===== src/rtl/bt_pkg.sv =====
// Shared definitions for the slave-side scan scheduler: FSM encoding,
// scan kind tags, counter widths and the default scan timing values.
package bt_pkg;

    localparam int SCH_CNT_W   = 13;
    localparam int SCH_RSPTO_W = 4;

    // Default page scan timing, in slots (2048 = 0x800).
    localparam logic [SCH_CNT_W-1:0]   TPSCAN_DEF  = 13'd2048;
    localparam logic [SCH_CNT_W-1:0]   TWPSCAN_DEF = 13'd18;
    localparam logic [SCH_RSPTO_W-1:0] RESP_TO_DEF = 4'd8;

    typedef enum logic [1:0] {
        SCH_IDLE  = 2'd0,
        SCH_PSCAN = 2'd1,
        SCH_ISCAN = 2'd2,
        SCH_RESP  = 2'd3
    } sch_state_t;

    // Which kind of scan owns the receiver (also the last_srv encoding).
    typedef enum logic {
        KIND_PAGE = 1'b0,
        KIND_INQ  = 1'b1
    } scan_kind_t;

endpackage


===== src/rtl/scan_scheduler_if.sv =====
// Bundle between the slot clock / register block / correlator and the scan
// scheduler. The slave modport is the scheduler's view; master is the
// surrounding logic that feeds it.
interface scan_sched_if #(
    parameter int CNT_W   = 13,
    parameter int RSPTO_W = 4
);
    logic               s_tslot_p;
    logic [27:0]        CLKN_slave;
    logic               regi_pscan_en;
    logic               regi_iscan_en;
    logic [CNT_W-1:0]   regi_Tpscan;
    logic [CNT_W-1:0]   regi_Twpscan;
    logic [CNT_W-1:0]   regi_Tiscan;
    logic [CNT_W-1:0]   regi_Twiscan;
    logic [RSPTO_W-1:0] regi_resp_to;
    logic               conn_busy;
    logic               corre_sync_p;
    logic               resp_done_p;
    logic               pagescan;
    logic               inquiryscan;
    logic               scan_resp;
    logic               scan_start_p;
    logic               scan_end_p;

    modport slave (
        input  s_tslot_p, CLKN_slave, regi_pscan_en, regi_iscan_en,
               regi_Tpscan, regi_Twpscan, regi_Tiscan, regi_Twiscan,
               regi_resp_to, conn_busy, corre_sync_p, resp_done_p,
        output pagescan, inquiryscan, scan_resp, scan_start_p, scan_end_p
    );

    modport master (
        output s_tslot_p, CLKN_slave, regi_pscan_en, regi_iscan_en,
               regi_Tpscan, regi_Twpscan, regi_Tiscan, regi_Twiscan,
               regi_resp_to, conn_busy, corre_sync_p, resp_done_p,
        input  pagescan, inquiryscan, scan_resp, scan_start_p, scan_end_p
    );

endinterface


===== src/rtl/scan_interval_cnt.sv =====
// Scan interval counter: counts slot ticks while enabled and flags a due
// pulse every T ticks (the tick on which the count sits at T-1, which then
// wraps to 0). T=0 behaves as T=1. Cleared while disabled.
module scan_interval_cnt #(
    parameter int CNT_W = 13
) (
    input  logic             clk_6M,
    input  logic             rstz,
    input  logic             en_i,
    input  logic [CNT_W-1:0] t_i,
    input  logic             tick_i,
    output logic             due_o
);

    logic [CNT_W-1:0] cnt_q, cnt_d;
    logic [CNT_W-1:0] t_last;

    // T=0 and T=1 both give a last count of 0, i.e. due on every tick.
    assign t_last = (t_i == '0) ? '0 : t_i - CNT_W'(1);

    // Next count and due pulse; >= keeps the wrap safe if T shrinks mid-count.
    always_comb begin
        // NOTE: every output gets a default first so no path can infer a latch.
        cnt_d = cnt_q;
        due_o = 1'b0;
        if (!en_i) begin
            cnt_d = '0;
        end else if (tick_i) begin
            if (cnt_q >= t_last) begin
                cnt_d = '0;
                due_o = 1'b1;
            end else begin
                cnt_d = cnt_q + CNT_W'(1);
            end
        end
    end

    // Count register with synchronous active-low reset.
    always_ff @(posedge clk_6M) begin
        // NOTE: state uses non-blocking assignments; reset is sampled on the clock edge only.
        if (!rstz) cnt_q <= '0;
        else       cnt_q <= cnt_d;
    end

endmodule


===== src/rtl/scan_scheduler.sv =====
// Scan scheduler: opens page/inquiry scan windows on even slot pairs when
// their interval counters come due, arbitrates collisions round-robin,
// and holds the receiver during a correlation response.
module scan_scheduler
    import bt_pkg::*;
#(
    parameter int CNT_W   = SCH_CNT_W,
    parameter int RSPTO_W = SCH_RSPTO_W
) (
    input  logic       clk_6M,
    input  logic       rstz,
    scan_sched_if.slave bus
);

    // Windows may only open on a slot boundary with CLKN[1] set.
    logic sq;
    assign sq = bus.s_tslot_p & bus.CLKN_slave[1];

    // Only CLKN[1] matters; the rest of the native clock is intentionally ignored.
    logic unused_clkn;
    assign unused_clkn = ^{bus.CLKN_slave[27:2], bus.CLKN_slave[0]};

    // Zero-valued intervals, windows and timeout all behave as 1.
    logic [CNT_W-1:0]   tp_eff, ti_eff, twp_eff, twi_eff;
    logic [RSPTO_W-1:0] resp_eff;
    assign tp_eff   = (bus.regi_Tpscan  == '0) ? CNT_W'(1) : bus.regi_Tpscan;
    assign ti_eff   = (bus.regi_Tiscan  == '0) ? CNT_W'(1) : bus.regi_Tiscan;
    assign twp_eff  = (bus.regi_Twpscan == '0) ? CNT_W'(1) : bus.regi_Twpscan;
    assign twi_eff  = (bus.regi_Twiscan == '0) ? CNT_W'(1) : bus.regi_Twiscan;
    assign resp_eff = (bus.regi_resp_to == '0) ? RSPTO_W'(1) : bus.regi_resp_to;

    // A window at least as long as its interval never closes.
    logic p_cont, i_cont;
    assign p_cont = (twp_eff >= tp_eff);
    assign i_cont = (twi_eff >= ti_eff);

    logic due_p, due_i;

    scan_interval_cnt #(.CNT_W(CNT_W)) u_page_cnt (
        .clk_6M (clk_6M),
        .rstz   (rstz),
        .en_i   (bus.regi_pscan_en),
        .t_i    (bus.regi_Tpscan),
        .tick_i (bus.s_tslot_p),
        .due_o  (due_p)
    );

    scan_interval_cnt #(.CNT_W(CNT_W)) u_inq_cnt (
        .clk_6M (clk_6M),
        .rstz   (rstz),
        .en_i   (bus.regi_iscan_en),
        .t_i    (bus.regi_Tiscan),
        .tick_i (bus.s_tslot_p),
        .due_o  (due_i)
    );

    sch_state_t         state_q, state_d;
    scan_kind_t         kind_q, kind_d;
    scan_kind_t         last_srv_q, last_srv_d;
    logic [CNT_W-1:0]   wcnt_q, wcnt_d;
    logic [RSPTO_W-1:0] tocnt_q, tocnt_d;
    logic               pend_p_q, pend_p_d, pend_i_q, pend_i_d;
    logic               pagescan_q, inquiryscan_q, scan_resp_q;
    logic               scan_start_q, scan_end_q;
    logic               start_d, end_d, serve_p, serve_i;

    // Is each kind's window currently open (including a response hold)?
    logic p_open, i_open, p_ign, i_ign, pe_p, pe_i;
    assign p_open = (state_q == SCH_PSCAN) || (state_q == SCH_RESP && kind_q == KIND_PAGE);
    assign i_open = (state_q == SCH_ISCAN) || (state_q == SCH_RESP && kind_q == KIND_INQ);
    // A continuous window swallows its own due points.
    assign p_ign  = p_cont & p_open;
    assign i_ign  = i_cont & i_open;
    // Pending as seen by the FSM this cycle: stored flag or a due arriving now.
    assign pe_p   = pend_p_q | (due_p & ~p_ign);
    assign pe_i   = pend_i_q | (due_i & ~i_ign);

    // Pending flags: disable clears, serving clears, a due point sets.
    always_comb begin
        pend_p_d = pend_p_q;
        pend_i_d = pend_i_q;
        if (!bus.regi_pscan_en)   pend_p_d = 1'b0;
        else if (serve_p)         pend_p_d = 1'b0;
        else if (due_p && !p_ign) pend_p_d = 1'b1;
        if (!bus.regi_iscan_en)   pend_i_d = 1'b0;
        else if (serve_i)         pend_i_d = 1'b0;
        else if (due_i && !i_ign) pend_i_d = 1'b1;
    end

    // Scheduler FSM: window start/arbitration, window countdown, response hold.
    always_comb begin
        logic en_cur, cont_cur, pick_i;
        state_d    = state_q;
        kind_d     = kind_q;
        last_srv_d = last_srv_q;
        wcnt_d     = wcnt_q;
        tocnt_d    = tocnt_q;
        start_d    = 1'b0;
        end_d      = 1'b0;
        serve_p    = 1'b0;
        serve_i    = 1'b0;
        pick_i     = 1'b0;
        en_cur     = (kind_q == KIND_INQ) ? bus.regi_iscan_en : bus.regi_pscan_en;
        cont_cur   = (kind_q == KIND_INQ) ? i_cont : p_cont;

        case (state_q)
            SCH_IDLE: begin
                if (sq && !bus.conn_busy && (pe_p || pe_i)) begin
                    start_d = 1'b1;
                    if (pe_p && pe_i) begin
                        // Collision: serve the kind that was not served last time.
                        pick_i     = (last_srv_q == KIND_PAGE);
                        last_srv_d = pick_i ? KIND_INQ : KIND_PAGE;
                    end else begin
                        pick_i = pe_i;
                    end
                    if (pick_i) begin
                        state_d = SCH_ISCAN;
                        kind_d  = KIND_INQ;
                        wcnt_d  = twi_eff - CNT_W'(1);
                        serve_i = 1'b1;
                    end else begin
                        state_d = SCH_PSCAN;
                        kind_d  = KIND_PAGE;
                        wcnt_d  = twp_eff - CNT_W'(1);
                        serve_p = 1'b1;
                    end
                end
            end
            SCH_PSCAN, SCH_ISCAN: begin
                if (!en_cur) begin
                    end_d   = 1'b1;
                    state_d = SCH_IDLE;
                end else if (bus.corre_sync_p) begin
                    // Correlation beats a simultaneous window close.
                    state_d = SCH_RESP;
                    tocnt_d = resp_eff;
                end else if (bus.s_tslot_p && !cont_cur) begin
                    if (wcnt_q == '0) begin
                        end_d   = 1'b1;
                        state_d = SCH_IDLE;
                    end else begin
                        wcnt_d = wcnt_q - CNT_W'(1);
                    end
                end
            end
            SCH_RESP: begin
                if (bus.resp_done_p || (bus.s_tslot_p && tocnt_q <= RSPTO_W'(1))) begin
                    end_d   = 1'b1;
                    state_d = SCH_IDLE;
                end else if (bus.s_tslot_p) begin
                    tocnt_d = tocnt_q - RSPTO_W'(1);
                end
            end
            default: state_d = SCH_IDLE;
        endcase
    end

    // State, counters and registered outputs (decoded from next state).
    always_ff @(posedge clk_6M) begin
        if (!rstz) begin
            state_q       <= SCH_IDLE;
            kind_q        <= KIND_PAGE;
            last_srv_q    <= KIND_PAGE;
            wcnt_q        <= '0;
            tocnt_q       <= '0;
            pend_p_q      <= 1'b0;
            pend_i_q      <= 1'b0;
            pagescan_q    <= 1'b0;
            inquiryscan_q <= 1'b0;
            scan_resp_q   <= 1'b0;
            scan_start_q  <= 1'b0;
            scan_end_q    <= 1'b0;
        end else begin
            state_q       <= state_d;
            kind_q        <= kind_d;
            last_srv_q    <= last_srv_d;
            wcnt_q        <= wcnt_d;
            tocnt_q       <= tocnt_d;
            pend_p_q      <= pend_p_d;
            pend_i_q      <= pend_i_d;
            pagescan_q    <= (state_d == SCH_PSCAN) ||
                             (state_d == SCH_RESP && kind_d == KIND_PAGE);
            inquiryscan_q <= (state_d == SCH_ISCAN) ||
                             (state_d == SCH_RESP && kind_d == KIND_INQ);
            scan_resp_q   <= (state_d == SCH_RESP);
            scan_start_q  <= start_d;
            scan_end_q    <= end_d;
        end
    end

    assign bus.pagescan     = pagescan_q;
    assign bus.inquiryscan  = inquiryscan_q;
    assign bus.scan_resp    = scan_resp_q;
    assign bus.scan_start_p = scan_start_q;
    assign bus.scan_end_p   = scan_end_q;

endmodule


===== src/flat_wrapper.sv =====
// flat-port wrapper written by rule: the top's interface ports become plain ports
module scan_scheduler_flat import bt_pkg::*;
#(
    parameter int CNT_W   = SCH_CNT_W,
    parameter int RSPTO_W = SCH_RSPTO_W
)
  (clk_6M, rstz, bus_s_tslot_p, bus_CLKN_slave, bus_regi_pscan_en, bus_regi_iscan_en, bus_regi_Tpscan, bus_regi_Twpscan, bus_regi_Tiscan, bus_regi_Twiscan, bus_regi_resp_to, bus_conn_busy, bus_corre_sync_p, bus_resp_done_p, bus_pagescan, bus_inquiryscan, bus_scan_resp, bus_scan_start_p, bus_scan_end_p);
  scan_sched_if #(.CNT_W(CNT_W), .RSPTO_W(RSPTO_W)) bus_i ();
  input  logic clk_6M;
  input  logic rstz;
  input wire logic [$bits(bus_i.s_tslot_p)-1:0] bus_s_tslot_p;
  input wire logic [$bits(bus_i.CLKN_slave)-1:0] bus_CLKN_slave;
  input wire logic [$bits(bus_i.regi_pscan_en)-1:0] bus_regi_pscan_en;
  input wire logic [$bits(bus_i.regi_iscan_en)-1:0] bus_regi_iscan_en;
  input wire logic [$bits(bus_i.regi_Tpscan)-1:0] bus_regi_Tpscan;
  input wire logic [$bits(bus_i.regi_Twpscan)-1:0] bus_regi_Twpscan;
  input wire logic [$bits(bus_i.regi_Tiscan)-1:0] bus_regi_Tiscan;
  input wire logic [$bits(bus_i.regi_Twiscan)-1:0] bus_regi_Twiscan;
  input wire logic [$bits(bus_i.regi_resp_to)-1:0] bus_regi_resp_to;
  input wire logic [$bits(bus_i.conn_busy)-1:0] bus_conn_busy;
  input wire logic [$bits(bus_i.corre_sync_p)-1:0] bus_corre_sync_p;
  input wire logic [$bits(bus_i.resp_done_p)-1:0] bus_resp_done_p;
  output wire logic [$bits(bus_i.pagescan)-1:0] bus_pagescan;
  output wire logic [$bits(bus_i.inquiryscan)-1:0] bus_inquiryscan;
  output wire logic [$bits(bus_i.scan_resp)-1:0] bus_scan_resp;
  output wire logic [$bits(bus_i.scan_start_p)-1:0] bus_scan_start_p;
  output wire logic [$bits(bus_i.scan_end_p)-1:0] bus_scan_end_p;
  assign bus_i.s_tslot_p = bus_s_tslot_p;
  assign bus_i.CLKN_slave = bus_CLKN_slave;
  assign bus_i.regi_pscan_en = bus_regi_pscan_en;
  assign bus_i.regi_iscan_en = bus_regi_iscan_en;
  assign bus_i.regi_Tpscan = bus_regi_Tpscan;
  assign bus_i.regi_Twpscan = bus_regi_Twpscan;
  assign bus_i.regi_Tiscan = bus_regi_Tiscan;
  assign bus_i.regi_Twiscan = bus_regi_Twiscan;
  assign bus_i.regi_resp_to = bus_regi_resp_to;
  assign bus_i.conn_busy = bus_conn_busy;
  assign bus_i.corre_sync_p = bus_corre_sync_p;
  assign bus_i.resp_done_p = bus_resp_done_p;
  assign bus_pagescan = bus_i.pagescan;
  assign bus_inquiryscan = bus_i.inquiryscan;
  assign bus_scan_resp = bus_i.scan_resp;
  assign bus_scan_start_p = bus_i.scan_start_p;
  assign bus_scan_end_p = bus_i.scan_end_p;
  scan_scheduler #(.CNT_W(CNT_W), .RSPTO_W(RSPTO_W)) u_core (.clk_6M(clk_6M), .rstz(rstz), .bus(bus_i));
endmodule

===== config.mk =====
export PLATFORM = asap7
export DESIGN_NAME = scan_scheduler_flat
export DESIGN_NICKNAME = d
export VERILOG_FILES = /design/src/rtl/bt_pkg.sv /design/src/rtl/scan_scheduler_if.sv /design/src/rtl/scan_interval_cnt.sv /design/src/rtl/scan_scheduler.sv /design/src/flat_wrapper.sv
export SDC_FILE = /design/constraint.sdc
export NUM_CORES = 1
export LEC_CHECK = 0
export CAP_MARGIN = 20
export CORE_ASPECT_RATIO = 1.1
export CORE_MARGIN = 1
export CORE_UTILIZATION = 55
export CORNER = WC
export CTS_CLUSTER_DIAMETER = 40
export DETAILED_ROUTE_END_ITERATION = 10
export DONT_BUFFER_PORTS = 1
export PLACE_DENSITY = 0.81
export SETUP_SLACK_MARGIN = 30.0
export SYNTH_ARGS = -nofsm -noshare
export SYNTH_HDL_FRONTEND = slang
export SYNTH_SLANG_ARGS = --single-unit

===== constraint.sdc =====
# times in ps, capacitances in fF
create_clock -name clk_6M -period 940 [get_ports clk_6M]
set_input_delay 141 -clock clk_6M [delete_from_list [all_inputs] [get_ports clk_6M]]
set_output_delay 141 -clock clk_6M [all_outputs]
set_load 2 [all_outputs]

; After elaboration in Yosys (flattened, before gate mapping)
; Index checks and enable logic that the tools add are counted.
[word_totals]
memories = 0
elab_cells = 151
ramBits = 0
rom_bits = 0
register_bits = 54
latch_bits = 0
out_inout_bits = 5
[op_classes]
mux = 56
multipliers = 0
n_eq_ne = 14
addsub = 8
n_lt_le_gt_ge = 5
shift = 0
bitwise = 15
div_mod_pow = 0
reduce_logical = 39
[op_table]
columns = operator, count
row1 = two-way mux 13 bit, 14
row2 = logical NOT 13 bit, 5
row3 = "subtractor 13 x 1 -> 13 bit, second input constant", 5
row4 = >= comparator 13 bit, 4
row5 = "adder 13 x 1 -> 13 bit, second input constant", 2
row6 = two-way mux 1 bit, 26
row7 = one-hot mux 13 bit (2 select lines), 1
row8 = two-way mux 4 bit, 5
row9 = two-way mux 2 bit, 7
row10 = logical AND 1 bit, 11
row11 = "inequality test 2 bit, second input constant", 5
row12 = "equality test 2 bit, second input constant", 4
row13 = NOT 1 bit, 8
row14 = one-hot mux 4 bit (2 select lines), 1
row15 = logical OR 1 bit, 6
row16 = "inequality test 2 x 1 -> 1 bit, second input constant", 3
row17 = one-hot mux 2 bit (3 select lines), 1
row18 = AND reduction 2 bit, 3
row19 = AND reduction 6 bit, 1
row20 = OR reduction 3 bit, 2
row21 = bitwise AND 1 bit, 5
row22 = AND reduction 5 bit, 1
row23 = "equality test 2 x 1 -> 1 bit, second input constant", 2
row24 = "<= comparator 4 x 1 -> 1 bit, second input constant", 1
row25 = other kinds (9), 14

; Logic depth before layout (Yosys ltp)
; Gate-level depths: netlist of the first run.
[depth]
ltp_word = 18
ltp_mapped = 19
depth_no_buf = 13

; Hierarchy
; From an unflattened synthesis of the first run, not the netlist that was laid out.
[hier_totals]
cells_unflattened = 718
hier_area_um2 = 87.232
[by_module_without_submodules]
columns = mod, area_each_um2, seq_area_each_um2, n_inst, cells_per_inst
row1 = scan_scheduler, 45.854, 8.165, 1, 388
row2 = scan_interval_cnt, 20.689, 3.791, 2, 165

; Worst setup path after synthesis of the first run
; No wires, ideal clock.
[synth_timing]
kind = input-to-reg
from = input port bus_regi_Tiscan[9]
to = register u_core.wcnt_q[10]
arrival_time_ps = 1018.1
stages = 17
slack_ps = -86.3
t_required_ps = 931.8
setup_time_ps = 8.2
n_path_buf = 4
path_cell_list = BUFx3 > OR5x1 > BUFx3 > OR3x1 > OA211x2 > OR5x1 > OR3x1 > OA31x2 > AO221x1 > AO221x1 > AO221x1 > AO222x2 > OR4x1 > BUFx6f > OA21x2 > OA211x2 > BUFx3
[synth_between]
elab_chain_cells = 15
word_cells_on_any_way = 28
[synth_rtl]
columns = item, line
row1 = "start, declared", flat_wrapper.sv:17  ; input wire logic [$bits(bus_i.regi_Tiscan)-1:0] bus_regi_Tiscan;
row2 = subtractor 13 x 1 -> 13 bit / logical NOT 13 bit (equally long branches), "scan_interval_cnt.sv:19, scan_scheduler.sv:27"
row3 = two-way mux 13 bit, scan_interval_cnt.sv:19  ; assign t_last = (t_i == '0) ? '0 : t_i - CNT_W'(1);
row4 = >= comparator 13 bit, scan_interval_cnt.sv:29  ; if (cnt_q >= t_last) begin
row5 = two-way mux 1 bit, scan_interval_cnt.sv:29
row6 = two-way mux 1 bit, scan_interval_cnt.sv:28  ; end else if (tick_i) begin
row7 = two-way mux 1 bit, scan_interval_cnt.sv:26  ; if (!en_i) begin
row8 = bitwise AND 1 bit, scan_scheduler.sv:76  ; assign pe_i = pend_i_q | (due_i & ~i_ign);
row9 = bitwise OR 1 bit, scan_scheduler.sv:76
row10 = logical AND 1 bit, scan_scheduler.sv:110  ; if (pe_p && pe_i) begin
row11 = two-way mux 1 bit, scan_scheduler.sv:110
row12 = two-way mux 1 bit, scan_scheduler.sv:108  ; if (sq && !bus.conn_busy && (pe_p || pe_i)) begin
row13 = two-way mux 1 bit, scan_scheduler.sv:106  ; case (state_q)
row14 = two-way mux 13 bit, scan_scheduler.sv:117  ; if (pick_i) begin
row15 = two-way mux 13 bit, scan_scheduler.sv:108
row16 = one-hot mux 13 bit (2 select lines), scan_scheduler.sv:106
row17 = "end signal, assigned", scan_scheduler.sv:178  ; wcnt_q <= wcnt_d;
row18 = "end, declared", scan_scheduler.sv:60  ; logic [CNT_W-1:0] wcnt_q, wcnt_d;
; Several ways; a longest one is shown, not always the timed one. The select of a mux whose other input is x is not followed.
; A chain may end at the register's enable or synchronous reset.

; Worst setup path after layout of the first run
[layout_timing]
from = input port bus_regi_Tpscan[0]
to = register u_core.wcnt_q[9]
[layout_between]
elab_chain_cells = 15
word_cells_on_any_way = 28
[layout_rtl]
columns = item, line
row1 = "start, declared", flat_wrapper.sv:15  ; input wire logic [$bits(bus_i.regi_Tpscan)-1:0] bus_regi_Tpscan;
row2 = subtractor 13 x 1 -> 13 bit / logical NOT 13 bit (equally long branches), "scan_interval_cnt.sv:19, scan_scheduler.sv:26"
row3 = two-way mux 13 bit, scan_interval_cnt.sv:19
row4 = >= comparator 13 bit, scan_interval_cnt.sv:29
row5 = two-way mux 1 bit, scan_interval_cnt.sv:29
row6 = two-way mux 1 bit, scan_interval_cnt.sv:28
row7 = two-way mux 1 bit, scan_interval_cnt.sv:26
row8 = bitwise AND 1 bit, scan_scheduler.sv:75  ; assign pe_p = pend_p_q | (due_p & ~p_ign);
row9 = bitwise OR 1 bit, scan_scheduler.sv:75
row10 = logical AND 1 bit, scan_scheduler.sv:110
row11 = two-way mux 1 bit, scan_scheduler.sv:110
row12 = two-way mux 1 bit, scan_scheduler.sv:108
row13 = two-way mux 1 bit, scan_scheduler.sv:106
row14 = two-way mux 13 bit, scan_scheduler.sv:117
row15 = two-way mux 13 bit, scan_scheduler.sv:108
row16 = one-hot mux 13 bit (2 select lines), scan_scheduler.sv:106
; Several ways; a longest one is shown, not always the timed one. The select of a mux whose other input is x is not followed.

==> results of run 1 <==
per-stage QoR:
stage	total power, W	utilization	hold WS, ps
after global routing	0.000115	0.591	40.0
final	0.000112	0.591	45.3
after floorplan	0.0000789	-	95.1
after global placement	0.0000793	0.583	99.8
after CTS	0.000112	0.591	43.4
after detailed placement	0.0000798	0.583	99.4
metal layers:
metal | vias to the layer above | track usage
M5 | 0 | 0.0391
M7 | - | 0
M1 | 2461 | -
M6 | 0 | 0
M2 | 3334 | 0.189
M3 | 375 | 0.238
M4 | 66 | 0.0351
cell families after synthesis:
group / count (synthesis) / synth area share
XOR/XNOR: 35 / 0.0715
adder cells (fa/ha/maj): 10 / 0.0167
AND/OR/NAND/NOR: 264 / 0.312
flip-flops: 54 / 0.200
AO/OA/AOI/OAI: 204 / 0.324
buffers and inverters: 103 / 0.0748
state kept, by name, indices dropped and copies added, names as in the netlist:
register,cells
u_core.tocnt_q,4
u_core.bus.inquiryscan,1
u_core.kind_q,1
u_core.last_srv_q,1
u_core.u_page_cnt.cnt_q,13
u_core.pend_i_q,1
u_core.bus.scan_end_p,1
u_core.u_inq_cnt.cnt_q,13
u_core.pend_p_q,1
u_core.wcnt_q,13
u_core.bus.pagescan,1
u_core.bus.scan_start_p,1
u_core.bus.scan_resp,1
u_core.state_q,2
cells in the final DEF, fill, tap and decap left out, types with 16 or more instances in the layout:
cell / instances
DFFHQNx1: 54
AOI21x1: 20
AND2x2: 30
OR3x1: 47
OR2x2: 19
NAND2x1: 53
OA21x2: 35
INVx1: 63
AO21x1: 33
OR4x1: 19
XNOR2x2: 27
NOR2x1: 23
AO221x1: 16
OA211x2: 26
OAI21x1: 22
AND3x1: 45
BUFx2: 42
worst max-delay path: cells and delay by family:
kind	cells	cell delay (ps)
compound gates	9	449
buf+inv	3	133
simple gates	4	235
power by group through the flow:
stage	combinational, W	clock (W)	sequential (W)
after global routing	0.0000249	0.0000360	0.0000536
after floorplan	0.0000229	0	0.0000560
after global placement	0.0000233	0	0.0000560
after detailed placement	0.0000239	0	0.0000560
final	0.0000240	0.0000344	0.0000536
after CTS	0.0000239	0.0000346	0.0000536
timing repair:
item / in CTS / in global routing
endpoints found under the setup margin: 0 / 3
hold buffers: 0 / 0
resized for setup: 0 / 1
layout make-up:
cell class | count | share of cell area
multi-input cells | 513 | 0.684
repair buffers | 49 | 0.0485
clock buffers | 7 | 0.0123
well taps | 92 | 0.0322
flip-flops and latches | 54 | 0.189
clock inverters | 1 | 0.000876
inverters | 63 | 0.0331
worst max path at each step:
stage | start | endpoint | slack (ps) | cells past startpoint
after floorplan | bus_regi_Tiscan[8] | u_core.wcnt_q[9] | -80 | 17
after global placement | bus_regi_Tpscan[0] | u_core.wcnt_q[9] | -30 | 16
after detailed placement | bus_regi_Tpscan[0] | u_core.wcnt_q[9] | -42 | 16
after CTS | bus_regi_Tpscan[0] | u_core.wcnt_q[9] | 56 | 16
after global routing | bus_regi_Tpscan[0] | u_core.wcnt_q[11] | 37 | 16
final | bus_regi_Tpscan[0] | u_core.wcnt_q[9] | 60 | 16
==> metrics.cfg, run 1 <==
[status]
status = finished, final reports clean

[synthesis]
synth_area_leaders = DFFHQNx1 20%, NAND2x1 5.9%, XNOR2x2 5.5%, OR3x1 5.2%, AND3x1 5.0%
async_reset_ff_frac = 0
synth.most_common_cell = INVx1
avgSynthCellArea_um2 = 0.117
yosysWarnings = 1
syn_nets = 762
ys_ff_latch = 54
synth.top_cells.by_count = 63 x INVx1, 54 x DFFHQNx1, 53 x NAND2x1, 47 x OR3x1, 45 x AND3x1
synth.top_cell.area_share = 0.200
synth_area_leader_cell = DFFHQNx1
synth_area_um2 = 78.6
syn_inst = 670
ys_seq_area_frac = 0.200
ys.flop_type = DFFHQNx1
yosysUniqueCellTypes = 39

[floorplan]
pin_count = 97
die_x_um = 13.4
die_h_um = 14.5
core_area_um2 = 141
dieArea_um2 = 195
start_util = 0.558
num_rows = 46

[grt]
grt_pass1_vias = 5955
grt_max_degree = 27
grt-ovfl-total = 0
grt_pass1_wl_um = 2670
grtUsageTotal = 0.104

[clock_network]
cts_tree = done
clkLatencyLatePin_ps = 89
cts_num_sinks = 54
cts_buffers = 5
cts_buffer_depth = 2
cts_root_buf = BUFx4
h-tree-depth = 2
cts_setup_buffers = 0
path_clk_slew_ps = 44

[final_layout]
fin_area_um2 = 83.3
nFillCells = 740
diodes = 0
finalNetCount = 778
fin_cells = 779
syn2layout_area_growth_pct = 5.98
drive_above_1_share = 0.339
ff_latch_area_um2 = 15.7
multi_input_area_um2 = 56.9

[routing]
wl_m2_um = 525
wl_per_cell_um = 2.14
ant_nets = 0
highest_layer = M5
wl_um = 1670
dr.pass1.iters = 4
routed_via_density = 8.01
wl_m4_um = 162
num_vias = 6236
first_iter_violations = 182
drc = 0
wl_m3_um = 886

[place]
placed_area_um2 = 82.1
dp_hpwl_um = 1380
dp_slack_ps = -42.0
place_congestion = 0.565
placed_cells = 771
io_buffers = 0

[sta]
rsz0062_at_grt = false
hold_viol_final = 0
finalSetupViolCount = 0
maxSlewHeadroom = 0.416
min_period_over_period = 0.936
finClkSkew_ps = 5.84
slew_viol_final = 0
worst_pin_slew_ps = 187
fmax_mhz = 1140
fin_tns_setup_ps = 0
worst_slack_ps = 60.0
post-route-min-period_ps = 880

[power]
pwr-share-seq = 0.479
vdd_drop_max_mv = 0.658
powerDensity_nw_per_um2 = 1350
p_clk_frac = 0.307
switchingPower_w = 0.0000273
intPower_w = 0.0000837
combinationalPowerShare = 0.214
switching_share = 0.243
leakagePower_nw = 1000

[worst_hold_path]
hold_depth = 1
hold_end = u_core.tocnt_q[0]
hp-class = input port to register
hold_start = rstz

[critical_path]
r2r_setup_slack_ps = 64
r2r_end = u_core.wcnt_q[9]
reg2reg_from = u_core.u_inq_cnt.cnt_q[11]
critPathLaunchType = input port
cpMaxStageDelayCell = AO222x2
arrival_ps = 965
worst-setup-path-type = input port to register
worst-r2r-cell-count = 14
required_ps = 1025
cp_max_fo = 13
crit_chain = OR5x1 -> BUFx6f -> AOI211x1 -> AO211x2 -> AND4x1 -> OA211x2 -> AO221x1 -> AND4x1 -> AO221x1 -> BUFx3 -> AOI22x1 -> AO222x2 -> OR4x1 -> BUFx6f -> OA21x2 -> OA211x2
max_stage_delay_ps = 77
endpoint_kind = register

[run]
drv_cap = 0

Note: power is estimated with default switching activity, not from simulation.
==> run 2, diff against run 1 <==
CORE_UTILIZATION = 50   (was 55)
PLACE_DENSITY = 0.75   (was 0.81)
SYNTH_HIERARCHICAL = 1   (was not set)
SYNTH_MINIMUM_KEEP_SIZE = 0   (was not set)
==> run 2 against run 1 <==
Design area is 13% higher; highest routed layer unchanged; power is 2.0% lower; critical endpoint is now u_core/wcnt_q[10]; clock power is 13% lower; critical path depth is 1 higher; largest power group unchanged; combinational power is 8.8% higher; critical path type unchanged.
==> metrics.cfg, run 2 <==
[synthesis]
synth.most_common_cell = INVx1
ys_ff_latch = 54
synth_area_um2 = 87.2
synth.top_cell.area_share = 0.181
async_reset_ff_frac = 0
yosysUniqueCellTypes = 44
syn_nets = 810
ys_seq_area_frac = 0.181
avgSynthCellArea_um2 = 0.121
yosysWarnings = 35
synth.top_cells.by_count = 73 x INVx1, 57 x OA21x2, 54 x DFFHQNx1, 47 x OR3x1, 38 x AND2x2
synth_area_leaders = DFFHQNx1 18%, OA21x2 6.7%, OA31x2 5.3%, XNOR2x2 5.0%, OR3x1 4.7%
ys.flop_type = DFFHQNx1
synth_area_leader_cell = DFFHQNx1
syn_inst = 718

[routing]
wl_um = 1920
dr.pass1.iters = 3
first_iter_violations = 148
wl_per_cell_um = 2.22
ant_nets = 0
routed_via_density = 8.02
num_vias = 6924
drc = 0

[sta]
finalSetupViolCount = 0
rsz0062_at_grt = true
post-route-min-period_ps = 939
maxSlewHeadroom = 0.388
finClkSkew_ps = 7.86
min_period_over_period = 0.999
worst_pin_slew_ps = 196
slew_viol_final = 0
fmax_mhz = 1060
whs_ps = 47.3
hold_viol_final = 0

[floorplan]
die_x_um = 14.6
dieArea_um2 = 231
num_rows = 51
core_area_um2 = 173
pin_count = 97
start_util = 0.506
die_h_um = 15.9

[run]
drv_cap = 0

[critical_path]
r2r_end = u_core/wcnt_q[10]
worst-r2r-cell-count = 16
critPathLaunchType = input port
crit_chain = OR4x1 -> BUFx6f -> OR4x1 -> OA211x2 -> OR3x1 -> OR4x1 -> OA221x2 -> NOR3x1 -> AND2x2 -> AND4x2 -> AOI211x1 -> OR3x1 -> AO33x2 -> OR4x1 -> BUFx6f -> NOR3x2 -> OA31x2
crit_cells = 17
endpoint_kind = register
reg2reg_from = u_core/u_page_cnt/cnt_q[9]
required_ps = 1010
cp_max_fo = 8
crit_family = simple AND/OR/NAND/NOR gates
worst-setup-path-type = input port to register
cpMaxStageDelayCell = OR4x1
r2r_setup_slack_ps = 28
cpMostUsedCell = OR4x1
arrival_ps = 1010
max_stage_delay_ps = 79
cp_num_buf_inv = 2

[final_layout]
diodes = 0
drive_above_1_share = 0.431
final_common_cell = INVx1
syn2layout_area_growth_pct = 7.49
top_regs = u_core/u_inq_cnt/cnt_q x13, u_core/u_page_cnt/cnt_q x13, u_core/wcnt_q x13
layout_common_cells = 73 x INVx1, 57 x OA21x2, 54 x DFFHQNx1
finalNetCount = 852

[clock_network]
cts_tree = done
cts_buffer_depth = 2
cts_root_buf = BUFx4
path_clk_slew_ps = 50
h-tree-depth = 2
clkLatencyLatePin_ps = 90
cts_num_sinks = 54
cts_buffers = 5
holdBufCountCts = 0

[power]
powerDensity_nw_per_um2 = 1170
leakagePower_nw = 1180
total_power_w = 0.000110
vdd_drop_max_mv = 0.610

[place]
place_congestion = 0.595
io_buffers = 0
dp_hpwl_um = 1530

[grt]
grt_pass1_wl_um = 3060
grtUsageTotal = 0.0991
grt_max_degree = 48
grt-ovfl-total = 0
grt_pass1_vias = 6633

[worst_hold_path]
hold_end = u_core/pend_i_q
hold_depth = 1
hold_start = bus_regi_iscan_en
hp-class = input port to register

[status]
status = finished, final reports clean

==> run 2: cell type report <==
cell class / instances / area (um^2)
flip-flops and latches: 54 / 15.7
inverters: 73 / 3.19
well taps: 102 / 2.97
repair buffers: 80 / 6.63
fillers: 878 / 78.7
clock inverters: 3 / 0.525
multi-input cells: 546 / 64.2
clock buffers: 5 / 0.510
==> run 2: cell families (layout without fill, tap and decap cells) <==
kind of cell | count (synthesis) | count (layout) | share of synthesized area
compound gates | 225 | 225 | 0.340
fa+ha+maj | 5 | 5 | 0.00752
xor+xnor | 42 | 42 | 0.0779
simple gates | 274 | 274 | 0.308
buf+inv | 118 | 161 | 0.0859
flops | 54 | 54 | 0.181
==> run 2: power by group <==
group	internal [W]	switching, W
Clock	0.00000972	0.0000203
Combinational	0.0000145	0.0000106
Sequential	0.0000532	0.000000146
Total	0.0000775	0.0000311
==> run 2: worst max path at each step <==
| stage | start | endpoint | slack, ps |
|---|---|---|---|
| 2_1_floorplan | bus_regi_Tpscan[1] | u_core/wcnt_q[8] | -178 |
| 3_3_place_gp | bus_regi_Tiscan[5] | u_core/wcnt_q[10] | -104 |
| 3_5_place_dp | bus_regi_Tiscan[5] | u_core/wcnt_q[9] | -113 |
| 4_1_cts | bus_regi_Tpscan[3] | u_core/wcnt_q[10] | 7 |
| 5_1_grt | bus_regi_Tpscan[5] | u_core/wcnt_q[10] | -14 |
| 6_report | bus_regi_Tpscan[3] | u_core/wcnt_q[10] | 0.6 |
==> run 2: per-layer routing <==
metal / global-route usage / vias up / wire length [um]
M7: 0 / - / 0
M6: 0 / 0 / 0
M5: 0.0277 / 0 / 78
M4: 0.0254 / 74 / 172
M3: 0.223 / 392 / 1010
M2: 0.201 / 3737 / 658
M1: - / 2721 / -
==> run 2: timing repair <==
item | 4_1_cts | 5_1_grt
endpoints found under the setup margin | 10 | 10
pin swaps | 29 | 2
setup buffers | 5 | 1
gates resized for setup | 9 | 0
==> run 2: through the flow <==
| stage | utilization | instance area [um^2] | setup TNS (ps) | std cells | setup WS (ps) |
|---|---|---|---|---|---|
| after global routing | 0.544 | 93.8 | -65.2 | 863 | -13.6 |
| after floorplan | - | 87.4 | -1323 | 718 | -178 |
| final | 0.544 | 93.8 | 0 | 863 | 0.583 |
| after global placement | 0.533 | 91.9 | -886 | 849 | -104 |
| after CTS | 0.543 | 93.7 | 0 | 862 | 6.68 |
| after detailed placement | 0.533 | 91.9 | -983 | 849 | -113 |
==> run 3, diff against run 2 <==
SYNTH_HIERARCHICAL = not set   (was 1)
SYNTH_MINIMUM_KEEP_SIZE = not set   (was 0)
==> run 3 against run 2 <==
Via count down 10%; register-to-register slack improved by 35 ps; non-clock buffer count decreased by 30; critical path depth fell by 3; largest power group unchanged; core utilization decreased by 0.37 points; wire length down 13%; hold slack worse by 1.0 ps; global-route usage is 0.40 points lower; worst setup slack better by 63 ps; design area decreased by 11%.
==> metrics.cfg, run 3 (synthesis results as in run 1) <==
[run]
drv_cap = 0

[clock_network]
ctsResizeCount = 0
cts_num_sinks = 54
cts_buffer_depth = 2
cts_buffers = 5
cts_tree = done
path_clk_slew_ps = 41
clkLatencyLatePin_ps = 87
cts_root_buf = BUFx4
holdBufCountCts = 0
cts_setup_buffers = 0
h-tree-depth = 2

[grt]
grt_pass1_vias = 5775
grtUsageTotal = 0.0951
grt_max_degree = 27
grt-ovfl-total = 0
grt_pass1_wl_um = 2650

[final_layout]
nFillCells = 813
syn2layout_area_growth_pct = 5.81
drive_above_1_share = 0.339
final_common_cell = INVx1
top_regs = u_core.u_inq_cnt.cnt_q x13, u_core.u_page_cnt.cnt_q x13, u_core.wcnt_q x13
finalNetCount = 779
fin_cells = 783
layout_common_cells = 63 x INVx1, 54 x DFFHQNx1, 53 x NAND2x1
diodes = 0
fin_area_um2 = 83.1

[floorplan]
num_rows = 48
start_util = 0.510
die_h_um = 15.1
die_x_um = 14.0
core_area_um2 = 154
dieArea_um2 = 211
pin_count = 97

[routing]
routed_via_density = 7.94
ant_nets = 0
wl_um = 1670
wl_m4_um = 147
num_vias = 6216
wl_per_cell_um = 2.14
wl_m3_um = 862
drc = 0
first_iter_violations = 205
dr.pass1.iters = 4
wl_m2_um = 571

[sta]
finClkSkew_ps = 5.30
fin_tns_setup_ps = 0
min_period_over_period = 0.933
slew_viol_final = 0
hold_viol_final = 0
fmax_mhz = 1140
rsz0062_at_grt = false
whs_ps = 46.3
worst_slack_ps = 63.1
worst_pin_slew_ps = 189
post-route-min-period_ps = 877
maxSlewHeadroom = 0.408
finalSetupViolCount = 0

[critical_path]
worst-setup-path-type = register to register
cpMaxStageDelayCell = DFFHQNx1
cpMostUsedCell = AO221x1
crit_start = u_core.u_inq_cnt.cnt_q[11]
required_ps = 1009
critPathLaunchType = register
worst-r2r-cell-count = 14
arrival_ps = 946
cp_max_fo = 10
reg2reg_from = u_core.u_inq_cnt.cnt_q[11]
crit_chain = INVx1 -> OA211x2 -> OR3x1 -> OR5x1 -> OR3x1 -> AO21x1 -> AO221x1 -> AO221x1 -> AO221x1 -> AO222x2 -> OR4x1 -> BUFx6f -> NOR3x1 -> OA31x2
endpoint_kind = register
max_stage_delay_ps = 118

[worst_hold_path]
hold_start = rstz
hold_depth = 1
hp-class = input port to register

[place]
io_buffers = 0
dp_hpwl_um = 1370
dp_slack_ps = -25.4
place_congestion = 0.564
placed_area_um2 = 82.5
placed_cells = 776

[power]
powerDensity_nw_per_um2 = 1240
leakagePower_nw = 1000
vdd_drop_max_mv = 0.491

[status]
status = finished, final reports clean

## run 3: cell count changes in the layout (fill, tap and decap cells not counted), sizes merged, moves of 8 or more
| cell | before | now |
|---|---|---|
| AND2 | 38 | 30 |
| OR4 | 28 | 19 |
| OA21 | 57 | 35 |
| AO31 | 9 | 0 |
| AOI22 | 1 | 10 |
| BUF | 85 | 57 |
| AND3 | 28 | 45 |
| NAND2 | 31 | 53 |
| INV | 75 | 63 |
| NOR3 | 20 | 9 |
| AO221 | 7 | 16 |
| AND4 | 29 | 10 |
| OA31 | 21 | 10 |
## run 3: through the flow
stage	util	total power, W
after global routing	0.540	0.000106
after global placement	0.536	0.0000795
after floorplan	-	0.0000789
after CTS	0.540	0.000103
after detailed placement	0.536	0.0000798
final	0.540	0.000103
## run 3: critical path: cells and delay by family (launching register included)
| family | cells | cell delay [ps] |
|---|---|---|
| compound gates | 7 | 401 |
| flops | 1 | 118 |
| buf+inv | 2 | 74 |
| simple gates | 5 | 263 |
## run 3: layer usage
layer,track usage,vias up
M1,-,2462
M2,0.188,3327
M3,0.209,348
M4,0.0304,75
M5,0.0324,4
M6,0,0
M7,0,-
## run 3: layout make-up
| cell class | instances | area [um^2] | share of cell area |
|---|---|---|---|
| Clock buffer | 7 | 0.656 | 0.00789 |
| Timing Repair Buffer | 50 | 4.23 | 0.0509 |
| Inverter | 63 | 2.76 | 0.0332 |
| Multi-Input combinational cell | 513 | 56.9 | 0.685 |
| Sequential cell | 54 | 15.7 | 0.189 |
| Tap cell | 96 | 2.80 | 0.0337 |
## run 3: where the power goes
group | internal, W | switching (W) | total, W
Clock | 0.00000919 | 0.0000159 | 0.0000251
Combinational | 0.0000135 | 0.00000970 | 0.0000240
Sequential | 0.0000533 | 0.000000213 | 0.0000536
Total | 0.0000759 | 0.0000258 | 0.000103
## run 3: worst paths after layout
kind	slack (ps)	end
setup reg to reg	63	u_core.wcnt_q[11]
hold / removal	46	u_core.tocnt_q[0]
setup / recovery	63	u_core.wcnt_q[11]
hold reg to reg	102	u_core.wcnt_q[6]
